$ cat src/rtl/counter_pkg.sv
// Shared types, sizes and the count advance rule for the up/down LED counter.
package counter_pkg;

    typedef enum logic {
        PAUSE = 1'b0,
        RUN   = 1'b1
    } state_t;

    localparam int COUNT_MAX = 5;
    localparam int COUNT_W   = 3;
    localparam int LED_W     = 6;

    // One step around the 0..COUNT_MAX ring in the requested direction.
    function automatic logic [COUNT_W-1:0] next_count(input logic [COUNT_W-1:0] cur,
                                                      input logic               up);
        logic [COUNT_W-1:0] nxt;
        if (up) begin
            nxt = (cur == COUNT_W'(COUNT_MAX)) ? '0 : cur + COUNT_W'(1);
        end else begin
            nxt = (cur == '0) ? COUNT_W'(COUNT_MAX) : cur - COUNT_W'(1);
        end
        return nxt;
    endfunction

endpackage

$ cat src/rtl/counter_ctrl_debounce.sv
// Push-button conditioner: 2-FF synchronizer, stability down-counter and a
// one-cycle press pulse on each accepted rising level.
module btn_debounce #(
    parameter int DB_CYCLES = 1_000_000
) (
    input  logic clk,
    input  logic reset,
    input  logic btn,
    output logic press
);

    localparam int             CW     = (DB_CYCLES > 1) ? $clog2(DB_CYCLES) : 1;
    localparam logic [CW-1:0]  RELOAD = CW'(DB_CYCLES - 1);

    logic          sync1;
    logic          sync2;
    logic          level;
    logic          level_d;
    logic [CW-1:0] remain;

    always_ff @(posedge clk or posedge reset) begin
        if (reset) begin
            sync1   <= 1'b0;
            sync2   <= 1'b0;
            level   <= 1'b0;
            level_d <= 1'b0;
            press   <= 1'b0;
            remain  <= RELOAD;
        end else begin
            sync1   <= btn;
            sync2   <= sync1;
            level_d <= level;
            press   <= level & ~level_d;
            // Any cycle agreeing with the accepted level restarts the stability window.
            if (sync2 == level) begin
                remain <= RELOAD;
            end else if (remain == '0) begin
                level  <= sync2;
                remain <= RELOAD;
            end else begin
                remain <= remain - CW'(1);
            end
        end
    end

endmodule

$ cat src/rtl/counter_ctrl.sv
// Run/pause/step controller for the 0..5 up/down LED counter: button
// conditioning, advance divider, run/pause FSM, count register and LED decode.
//
//   state | meaning
//   PAUSE | divider held at 0; step press advances once; run press -> RUN
//   RUN   | divider free-runs, terminal count advances; run press -> PAUSE
module counter_ctrl
    import counter_pkg::*;
#(
    parameter int TICK_DIV  = 100_000_000,
    parameter int DB_CYCLES = 1_000_000
) (
    input  logic               clk,
    input  logic               reset,
    input  logic               btn_run,
    input  logic               btn_dir,
    input  logic               btn_step,
    output logic [COUNT_W-1:0] q,
    output logic               up_down,
    output logic               running,
    output logic               tick,
    output logic [LED_W-1:0]   led
);

    localparam int               DIV_W = $clog2(TICK_DIV);
    localparam logic [DIV_W-1:0] DIV_TC = DIV_W'(TICK_DIV - 1);

    state_t             state;
    logic [DIV_W-1:0]   div;
    logic               press_run;
    logic               press_dir;
    logic               press_step;

    btn_debounce #(.DB_CYCLES(DB_CYCLES)) u_db_run (
        .clk   (clk),
        .reset (reset),
        .btn   (btn_run),
        .press (press_run)
    );

    btn_debounce #(.DB_CYCLES(DB_CYCLES)) u_db_dir (
        .clk   (clk),
        .reset (reset),
        .btn   (btn_dir),
        .press (press_dir)
    );

    btn_debounce #(.DB_CYCLES(DB_CYCLES)) u_db_step (
        .clk   (clk),
        .reset (reset),
        .btn   (btn_step),
        .press (press_step)
    );

    assign tick = (state == RUN) && (div == DIV_TC);

    always_ff @(posedge clk or posedge reset) begin
        if (reset) begin
            state   <= PAUSE;
            running <= 1'b0;
            div     <= '0;
            q       <= '0;
            up_down <= 1'b1;
        end else begin
            case (state)
                PAUSE: begin
                    div <= '0;
                    // A run press in the same cycle swallows any step press.
                    if (press_run) begin
                        state   <= RUN;
                        running <= 1'b1;
                    end else if (press_step) begin
                        q <= next_count(q, up_down);
                    end
                end
                RUN: begin
                    if (tick) begin
                        q <= next_count(q, up_down);
                    end
                    if (press_run) begin
                        state   <= PAUSE;
                        running <= 1'b0;
                        div     <= '0;
                    end else begin
                        div <= (div == DIV_TC) ? '0 : div + DIV_W'(1);
                    end
                end
                default: begin
                    state   <= PAUSE;
                    running <= 1'b0;
                    div     <= '0;
                end
            endcase
            // Toggled after the advance above has already used the old direction.
            if (press_dir) begin
                up_down <= ~up_down;
            end
        end
    end

    assign led = LED_W'(1) << q;

endmodule

$ cat config.mk
export PLATFORM = asap7
export DESIGN_NAME = counter_ctrl
export DESIGN_NICKNAME = d
export VERILOG_FILES = /design/src/rtl/counter_pkg.sv /design/src/rtl/counter_ctrl_debounce.sv /design/src/rtl/counter_ctrl.sv
export SDC_FILE = /design/constraint.sdc
export NUM_CORES = 1
export LEC_CHECK = 0
export BUFFER_PORTS_ARGS = -buffer_cell BUFx3_ASAP7_75t_R
export CORE_MARGIN = 1
export CORE_UTILIZATION = 35
export CORNER = TC
export CTS_BUF_LIST = BUFx8_ASAP7_75t_R
export DETAILED_ROUTE_END_ITERATION = 12
export PLACE_DENSITY = 0.54
export SLEW_MARGIN = 20
export SYNTH_ARGS = -nofsm -noshare
export SYNTH_HDL_FRONTEND = slang
export SYNTH_SLANG_ARGS = --single-unit
export TNS_END_PERCENT = 10
$ cat constraint.sdc
# times in ps, capacitances in fF
create_clock -name clk -period 1150 [get_ports clk]
set_input_delay 230 -clock clk [delete_from_list [all_inputs] [get_ports clk]]
set_output_delay 230 -clock clk [all_outputs]
set_load 10 [all_outputs]
==> results of run 1 <==
[power by group through the flow]
stage	Sequential (mW)	Clock [mW]	Combinational, mW
floorplan	0.0773	0	0.00782
detailed placement	0.0775	0	0.00891
CTS	0.0753	0.0683	0.00892
global route	0.0753	0.0715	0.00966
global placement	0.0774	0	0.00884
finish	0.0753	0.0666	0.00889
[layer usage]
metal  wire (µm)  share of wire  track usage
M5            16          0.015       0.0124
M3           540           0.49       0.0963
M6             0              0            0
M4            53          0.048       0.0138
M7             0              0            0
M2           488           0.44        0.121
[kinds of logic (layout without fill, tap and decap cells)]
| kind of cell | after synthesis | in the layout | share of synthesized area |
|---|---|---|---|
| XOR/XNOR | 51 | 51 | 0.107 |
| other | 1 | 108 | 0.000574 |
| buffers and inverters | 35 | 54 | 0.0262 |
| flip-flops | 108 | 108 | 0.537 |
| AND/OR/NAND/NOR | 217 | 217 | 0.267 |
| AO/OA/AOI/OAI | 43 | 43 | 0.0616 |
[cell type report]
| type | instances | area share |
|---|---|---|
| clock inverter | 6 | 0.00789 |
| timing repair buffer | 17 | 0.0171 |
| multi-input combinational | 311 | 0.383 |
| tap | 108 | 0.0363 |
| inverter | 22 | 0.0114 |
| clock buffer | 9 | 0.0181 |
| tie | 108 | 0.0544 |
| sequential | 108 | 0.472 |
[worst max path at each step]
stage                                         endpoint  slack (ps)
final                                             tick         612
after global routing                              tick         600
after CTS                                         tick         610
after detailed placement  u_db_run.remain[5]$_DFF_PP1_         672
after global placement    u_db_run.remain[5]$_DFF_PP1_         675
after floorplan           u_db_dir.remain[0]$_DFF_PP1_         446
[cell usage in the layout (no fill, tap or decap), types with 3 or more instances in the layout]
cell type / count
NAND2x1: 22
OR4x1: 5
AND5x1: 14
TIEHIx1: 108
INVx1: 21
DFFASRHQNx1: 108
OA21x2: 20
AND3x1: 52
AND4x1: 14
BUFx3: 17
OR3x1: 13
OR5x1: 3
AND2x2: 32
NOR2x1: 12
AOI21x1: 12
XOR2x2: 8
OR2x2: 43
OAI21x1: 7
BUFx8: 9
XNOR2x2: 43
[metrics by stage]
| stage | worst slack, ps | cell area (µm²) | util |
|---|---|---|---|
| finish | 612 | 86.8 | 0.405 |
| global route | 600 | 86.8 | 0.405 |
| CTS | 610 | 86.8 | 0.405 |
| detailed placement | 672 | 84.5 | 0.395 |
| global placement | 675 | 84.5 | 0.395 |
| floorplan | 446 | 80.9 | - |
[state kept, by name, summed over array words and instances (netlist names)]
signal	count
u_db_dir.level	1
div	27
u_db_dir.level_d	1
up_down	1
u_db_dir.remain	20
u_db_dir.sync2	1
u_db_step.remain	20
u_db_run.level	1
u_db_run.sync2	1
u_db_step.sync1	1
u_db_step.level	1
q	3
running	1
u_db_step.sync2	1
u_db_run.level_d	1
u_db_step.level_d	1
u_db_dir.sync1	1
u_db_run.press	1
u_db_dir.press	1
u_db_run.sync1	1
state	1
u_db_run.remain	20
u_db_step.press	1
[worst max-delay path: cells and delay by family (launching register included)]
family                 cells  cell delay, ps
DFF                        1              77
buffers and inverters      1              29
and+or+nand+nor            4             144
==> flow_metrics.py, run 1 <==
metrics = {
    "outcome": {
        "outcome": "finished, final reports clean",
    },
    "setup_path": {
        "end_kind": "output port",
        "crit_fanout": 7,
        "rr_worst_depth": 6,
        "reg2reg_from": "div[0]$_DFF_PP0_",
        "slowest_delay_ps": 77,
        "critPathKind": "reg2out",
        "slowest_stage": "DFFASRHQNx1",
        "rrSetupSlack_ps": 773,
        "arrival_ps": 308,
        "worstSetupStartpointType": "register",
        "crit_start": "div[0]$_DFF_PP0_",
        "worst-endpoint-required_ps": 920,
        "crit_path_cell_trace": "OR5x1 > NOR2x1 > AND3x1 > AND2x2 > BUFx3",
        "r2r_end": "div[23]$_DFF_PP0_",
    },
    "global_routing": {
        "grt_max_degree": 72,
        "grt-ovfl-total": 0,
        "first_global_vias": 4076,
        "grt_pass1_wl_um": 1880,
        "grt_usage": 0.0495,
    },
    "sta": {
        "fin_skew_ps": 3.58,
        "rsz0062_at_grt": "no",
        "setup_tns_ps": 0,
        "post-route-min-period_ps": 538,
        "worst_pin_slew_ps": 229,
        "final.period_utilization": 0.467,
        "hold_violations": 0,
        "max-slew-margin-rel": 0.285,
        "fmax_ghz": 1.86,
        "whs_ps": 47.1,
        "setup_violations": 0,
        "slew_viol_final": 0,
    },
    "pwr": {
        "p_sw_frac": 0.299,
        "ir_worst_vdd_mv": 0.701,
        "p_int_mw": 0.106,
        "p_leak_nw": 63.7,
        "seqPwrFrac": 0.499,
        "clkPwrFrac": 0.442,
        "power_density_nw_per_um2": 1740,
        "p_sw_mw": 0.0451,
        "power_mw": 0.151,
        "power_frac_comb": 0.059,
    },
    "placed_design": {
        "io_buffers": 16,
        "gp_congestion": 0.554,
        "place_hpwl_um": 749,
        "placed_cells": 674,
    },
    "die": {
        "die_y_um": 16.8,
        "core_area_um2": 214,
        "start_util": 0.356,
        "rows": 54,
        "fp.dieW_um": 16.8,
        "dieArea_um2": 281,
        "io_pins": 17,
    },
    "route": {
        "dr.first_iter.drc_count": 106,
        "wl_per_cell_um": 1.59,
        "routed_wl_um": 1100,
        "dr.pass1.iters": 4,
        "drc": 0,
        "viasPerCell": 6.43,
        "ant_nets": 0,
        "num_vias": 4427,
    },
    "hold_path": {
        "hold_depth": 1,
        "hp-class": "reg2reg",
        "min_delay_worst_endpoint": "u_db_step.sync2$_DFF_PP0_",
        "min_from": "u_db_step.sync1$_DFF_PP0_",
    },
    "clocking": {
        "path_clk_slew_ps": 19,
        "h-tree-depth": 3,
        "cts_tree": "done",
        "cts.repair.resized": 0,
        "postCtsHoldBufs": 0,
        "numClockSinks": 108,
        "clockBufferDepth": 2,
        "clock_tree.root_cell": "BUFx8",
        "postCtsSetupBuffers": 0,
        "cts_made_buffers": 9,
        "clkLatencyLatePin_ps": 56,
    },
    "logic_synthesis": {
        "synth_common_cells": "108 x DFFASRHQNx1, 52 x AND3x1, 43 x OR2x2, 43 x XNOR2x2, 32 x AND2x2",
        "synthesis.area_um2": 76.2,
        "yosys-top-cells-area": "DFFASRHQNx1 54%, XNOR2x2 9.0%, AND3x1 6.0%",
        "yosysSeqAreaShare": 0.537,
        "yosysUniqueCellTypes": 30,
        "synth.largest_area_cell": "DFFASRHQNx1",
        "syn_avg_cell_area_um2": 0.168,
        "synth_top_flop_cell": "DFFASRHQNx1",
        "synth-seq-cells": 108,
        "ys_warn_count": 1,
        "async_flop_share": 1.00,
        "yosys.area.top_type_share": 0.537,
        "syn_inst": 455,
        "yosysMostFrequentCell": "DFFASRHQNx1",
    },
    "final_layout": {
        "synthToLayoutAreaGrowth_pct": 13.9,
        "final_cell_count_no_fill": 689,
        "antennaDiodeCount": 0,
        "drive_above_1_share": 0.320,
        "final_nets": 582,
        "fillCellCount": 1018,
        "ff_latch_area_um2": 40.9,
        "multi_input_area_um2": 33.3,
    },
    "flow_run": {
        "max-cap-violations": 0,
    },
}
Note: power is estimated with default switching activity, not from simulation.
==> run 2: changes to the inputs <==
PLACE_DENSITY = 0.56   (was 0.54)
clock period = 460 ps   (was 1150 ps; I/O delays follow)
==> flow_metrics.py, run 2 (synthesized netlist as in run 1, its figures left out) <==
metrics = {
    "clocking": {
        "clkLatencyLatePin_ps": 57,
        "h-tree-depth": 3,
        "clock_tree.root_cell": "BUFx8",
        "clockBufferDepth": 2,
        "postCtsSetupBuffers": 0,
        "postCtsHoldBufs": 0,
        "path_clk_slew_ps": 20,
        "numClockSinks": 108,
        "cts_tree": "done",
        "cts.repair.resized": 0,
        "cts_made_buffers": 9,
    },
    "final_layout": {
        "final_nets": 582,
        "fillCellCount": 1007,
        "synthToLayoutAreaGrowth_pct": 14.0,
        "final_util": 0.406,
        "antennaDiodeCount": 0,
        "final_cell_mix": "108 x DFFASRHQNx1, 108 x TIEHIx1, 52 x AND3x1",
        "drive_above_1_share": 0.320,
        "top_register": "div",
        "largest_reg_flops": 27,
    },
    "setup_path": {
        "slowest_delay_ps": 78,
        "critPathKind": "reg2out",
        "end_kind": "output port",
        "worst-endpoint-required_ps": 368,
        "crit_path_cell_trace": "OR5x1 > NOR2x1 > AND3x1 > AND2x2 > BUFx3",
        "rr_worst_depth": 6,
        "arrival_ps": 310,
        "worstSetupStartpointType": "register",
        "crit_fanout": 7,
        "crit_start": "div[0]$_DFF_PP0_",
        "reg2reg_from": "div[0]$_DFF_PP0_",
        "slowest_stage": "DFFASRHQNx1",
    },
    "die": {
        "dieArea_um2": 281,
        "rows": 54,
        "die_y_um": 16.8,
        "start_util": 0.356,
        "fp.dieW_um": 16.8,
        "io_pins": 17,
        "core_area_um2": 214,
    },
    "sta": {
        "fin_skew_ps": 4.49,
        "rsz0062_at_grt": "no",
        "slew_viol_final": 0,
        "worst_pin_slew_ps": 189,
        "setup_violations": 0,
        "final.period_utilization": 0.875,
        "post-route-min-period_ps": 402,
        "max-slew-margin-rel": 0.411,
        "finalWorstSetupSlack_ps": 57.7,
        "setup_tns_ps": 0,
        "fmax_ghz": 2.49,
        "hold_violations": 0,
    },
    "outcome": {
        "outcome": "finished, final reports clean",
    },
    "global_routing": {
        "grt_pass1_wl_um": 1900,
        "first_global_vias": 4153,
        "grt-ovfl-total": 0,
        "grt_max_degree": 102,
        "grt_usage": 0.0501,
    },
    "placed_design": {
        "io_buffers": 16,
        "gp_congestion": 0.532,
        "pre_cts_ws_ps": 89.3,
        "place_hpwl_um": 730,
    },
    "route": {
        "dr.pass1.iters": 3,
        "viasPerCell": 6.39,
        "wl_per_cell_um": 1.61,
        "dr.first_iter.drc_count": 115,
        "num_vias": 4406,
        "drc": 0,
        "ant_nets": 0,
        "routed_wl_um": 1110,
    },
    "hold_path": {
        "hp-class": "in2reg",
        "hold_depth": 1,
        "min_from": "btn_dir",
    },
    "flow_run": {
        "max-cap-violations": 0,
    },
    "pwr": {
        "power_density_nw_per_um2": 4450,
        "ir_worst_vdd_mv": 1.59,
        "p_leak_nw": 64.2,
    },
}
==> run 2: cell count changes in the layout (fill, tap and decap cells not counted) <==
| cell | before | now |
|---|---|---|
| BUFx10 | 0 | 1 |
| BUFx3 | 17 | 16 |
| BUFx8 | 9 | 11 |
| CKINVDCx5p33 | 1 | 0 |
| INVx4 | 2 | 0 |
| INVx5 | 0 | 1 |
==> run 2: cell type report <==
cell class                 instances  area, µm²  area share
clock buffer                      11       1.92      0.0222
clock inverter                     4      0.292     0.00336
inverter                          22      0.991      0.0114
multi-input combinational        311       33.3       0.383
sequential                       108       40.9       0.471
tap                              108       3.15      0.0362
tie                              108       4.72      0.0544
timing repair buffer              17       1.60      0.0185
==> run 2: where the power goes <==
part	switching, mW	total, mW	internal [mW]
registers	0.00276	0.188	0.185
clock network	0.0916	0.176	0.0847
logic	0.0159	0.0226	0.00661
==> run 2: layer usage <==
layer,wire [µm],part of all wire,global-route usage,up-vias
M4,61,0.055,0.0186,10
M6,0,0,0,0
M2,478,0.43,0.118,2579
M1,-,-,-,1676
M5,10,0.0090,0.00908,0
M3,560,0.50,0.100,141
M7,0,0,0,-
==> run 2: metrics by stage <==
stage                     hold slack [ps]  area (µm²)  cells  power (mW)
after floorplan                      46.6        80.9    562       0.213
after global placement               47.6        84.7    674       0.216
after detailed placement             48.3        84.7    674       0.216
after CTS                            32.3        86.9    689       0.392
after global routing                 29.9        86.9    689       0.401
final                                33.8        86.9    689       0.387
==> run 2: path summary, 6_finish.rpt <==
kind / to / slack [ps]
worst max-delay path: tick / 58
worst min-delay path: u_db_dir.sync1$_DFF_PP0_ / 34
worst min register to register: u_db_dir.sync2$_DFF_PP0_ / 45
max in group asynchronous: u_db_dir.remain[14]$_DFF_PP1_ / 286
min in group asynchronous: u_db_step.remain[8]$_DFF_PP0_ / 35
worst max register to register: div[23]$_DFF_PP0_ / 87
==> run 2: worst max-delay path: cells and delay by family (launching register included) <==
family / cells / cell delay [ps]
buf+inv: 1 / 29
simple gates: 4 / 146
flops: 1 / 78
==> run 3: changes to the inputs <==
SYNTH_HIERARCHICAL = 1   (was not set)
SYNTH_MINIMUM_KEEP_SIZE = 0   (was not set)
==> flow_metrics.py, run 3 <==
metrics = {
    "route": {
        "ant_nets": 0,
        "wl_per_cell_um": 1.69,
        "routed_wl_um": 1230,
        "num_vias": 4797,
        "drc": 0,
        "dr.first_iter.drc_count": 94,
        "dr.pass1.iters": 4,
        "viasPerCell": 6.57,
    },
    "sta": {
        "worst_pin_slew_ps": 212,
        "hold_violations": 0,
        "post-route-min-period_ps": 411,
        "slew_viol_final": 0,
        "final.period_utilization": 0.893,
        "max-slew-margin-rel": 0.336,
        "rsz0062_at_grt": "no",
        "setup_violations": 0,
        "setup_tns_ps": 0,
        "finalWorstSetupSlack_ps": 49.4,
        "fmax_ghz": 2.44,
        "fin_skew_ps": 4.00,
    },
    "clocking": {
        "path_clk_slew_ps": 21,
        "clockBufferDepth": 2,
        "cts_tree": "done",
        "clkLatencyLatePin_ps": 57,
        "h-tree-depth": 3,
        "clock_tree.root_cell": "BUFx8",
        "cts.repair.resized": 0,
        "cts_made_buffers": 9,
        "postCtsSetupBuffers": 0,
        "postCtsHoldBufs": 0,
        "numClockSinks": 108,
    },
    "setup_path": {
        "cp.buffers_inverters": 1,
        "path_delay_family": "simple AND/OR/NAND/NOR gates",
        "rrSetupSlack_ps": 123,
        "crit_path_cell_trace": "OR5x1 > NOR2x1 > AND5x2 > BUFx3",
        "slowest_delay_ps": 77,
        "worstSetupStartpointType": "register",
        "critPathKind": "reg2out",
        "end_kind": "output port",
        "arrival_ps": 319,
        "crit_fanout": 9,
        "slowest_stage": "DFFASRHQNx1",
        "worst-endpoint-required_ps": 368,
    },
    "final_layout": {
        "top_register": "div",
        "final_util": 0.401,
        "largest_reg_flops": 27,
        "antennaDiodeCount": 0,
        "synthToLayoutAreaGrowth_pct": 13.1,
        "final_cell_mix": "108 x DFFASRHQNx1, 108 x TIEHIx1, 39 x XNOR2x2, 39 x AND3x1",
        "final_nets": 618,
        "postLayoutCellArea_um2": 92.0,
        "drive_above_1_share": 0.320,
    },
    "die": {
        "die_y_um": 17.2,
        "core_area_um2": 229,
        "io_pins": 17,
        "rows": 56,
        "start_util": 0.355,
        "dieArea_um2": 297,
        "fp.dieW_um": 17.2,
    },
    "placed_design": {
        "place_hpwl_um": 864,
        "io_buffers": 16,
        "placed_area_um2": 89.4,
        "pre_cts_ws_ps": 113,
        "gp_congestion": 0.535,
    },
    "global_routing": {
        "grt_pass1_wl_um": 2110,
        "grt_max_degree": 28,
        "first_global_vias": 4527,
        "grt-ovfl-total": 0,
        "grt_usage": 0.0527,
    },
    "logic_synthesis": {
        "async_flop_share": 1.00,
        "syn_inst": 492,
        "yosysUniqueCellTypes": 36,
        "yosys.area.top_type_share": 0.503,
        "ys_warn_count": 35,
        "synthesis.area_um2": 81.4,
        "syn_avg_cell_area_um2": 0.165,
        "yosys-top-cells-area": "DFFASRHQNx1 50%, XNOR2x2 7.7%, AND3x1 4.2%",
        "yosysSeqAreaShare": 0.503,
        "synth.largest_area_cell": "DFFASRHQNx1",
        "synth-seq-cells": 108,
        "synth_common_cells": "108 x DFFASRHQNx1, 39 x AND3x1, 39 x XNOR2x2",
        "synth_top_flop_cell": "DFFASRHQNx1",
        "yosysMostFrequentCell": "DFFASRHQNx1",
    },
    "flow_run": {
        "max-cap-violations": 0,
    },
    "pwr": {
        "power_density_nw_per_um2": 4200,
        "ir_worst_vdd_mv": 2.24,
        "p_leak_nw": 69.0,
        "power_mw": 0.386,
    },
    "hold_path": {
        "hp-class": "in2reg",
    },
    "outcome": {
        "outcome": "finished, final reports clean",
    },
}
run 3: worst reg2reg max path: cells and delay by family, from the launching register on:
family | cells | stage delay, ps
xor+xnor | 1 | 38
flops | 1 | 77
simple gates | 4 | 205
run 3: area by class of cell:
class / instances / area (µm²)
Fill cell: 1103 / 137
Sequential cell: 108 / 40.9
Multi-Input combinational cell: 331 / 37.2
Tie cell: 108 / 4.72
Tap cell: 112 / 3.27
Timing Repair Buffer: 20 / 1.75
Clock buffer: 9 / 1.57
Inverter: 35 / 1.53
Clock inverter: 7 / 1.04
run 3: cell families (layout without fill, tap and decap cells):
family / after synthesis / count (layout) / share of synthesized area
and+or+nand+nor: 220 / 220 / 0.275
DFF: 108 / 108 / 0.503
AOI/OAI and AO/OA: 59 / 59 / 0.0781
xor gates and xnor gates: 52 / 52 / 0.104
buffers and inverters: 49 / 71 / 0.0378
other: 4 / 108 / 0.00215
run 3: routing by layer:
layer  vias up  wire length [µm]  track usage
M7           -                 0            0
M6           0                 0            0
M5           0                21       0.0146
M4          15                52       0.0144
M3         116               619        0.104
M2        2868               538        0.125
M1        1798                 -            -
run 3: power breakdown:
part	switching [mW]	internal, mW	leakage, nW
clock	0.100	0.0747	2.85
sequential	0.00265	0.185	17.7
combinational	0.0162	0.00716	48.5
run 3: path summary, 6_finish.rpt:
check	from	end	cells after the start
worst max-delay path	div[0]$_DFF_PP0_	tick	4
worst min register to register	u_db_step/sync1$_DFF_PP0_	u_db_step/sync2$_DFF_PP0_	1
min in group asynchronous	reset	u_db_step/remain[7]$_DFF_PP0_	2
worst max register to register	div[0]$_DFF_PP0_	div[15]$_DFF_PP0_	5
worst min-delay path	btn_dir	u_db_dir/sync1$_DFF_PP0_	1
max in group asynchronous	reset	u_db_dir/remain[15]$_DFF_PP0_	3
run 3: stage by stage:
stage / cells / hold slack (ps)
final: 730 / 32.6
after global routing: 730 / 26.3
after CTS: 730 / 29.8
after detailed placement: 714 / 47.8
after global placement: 714 / 46.9
after floorplan: 596 / 46.6
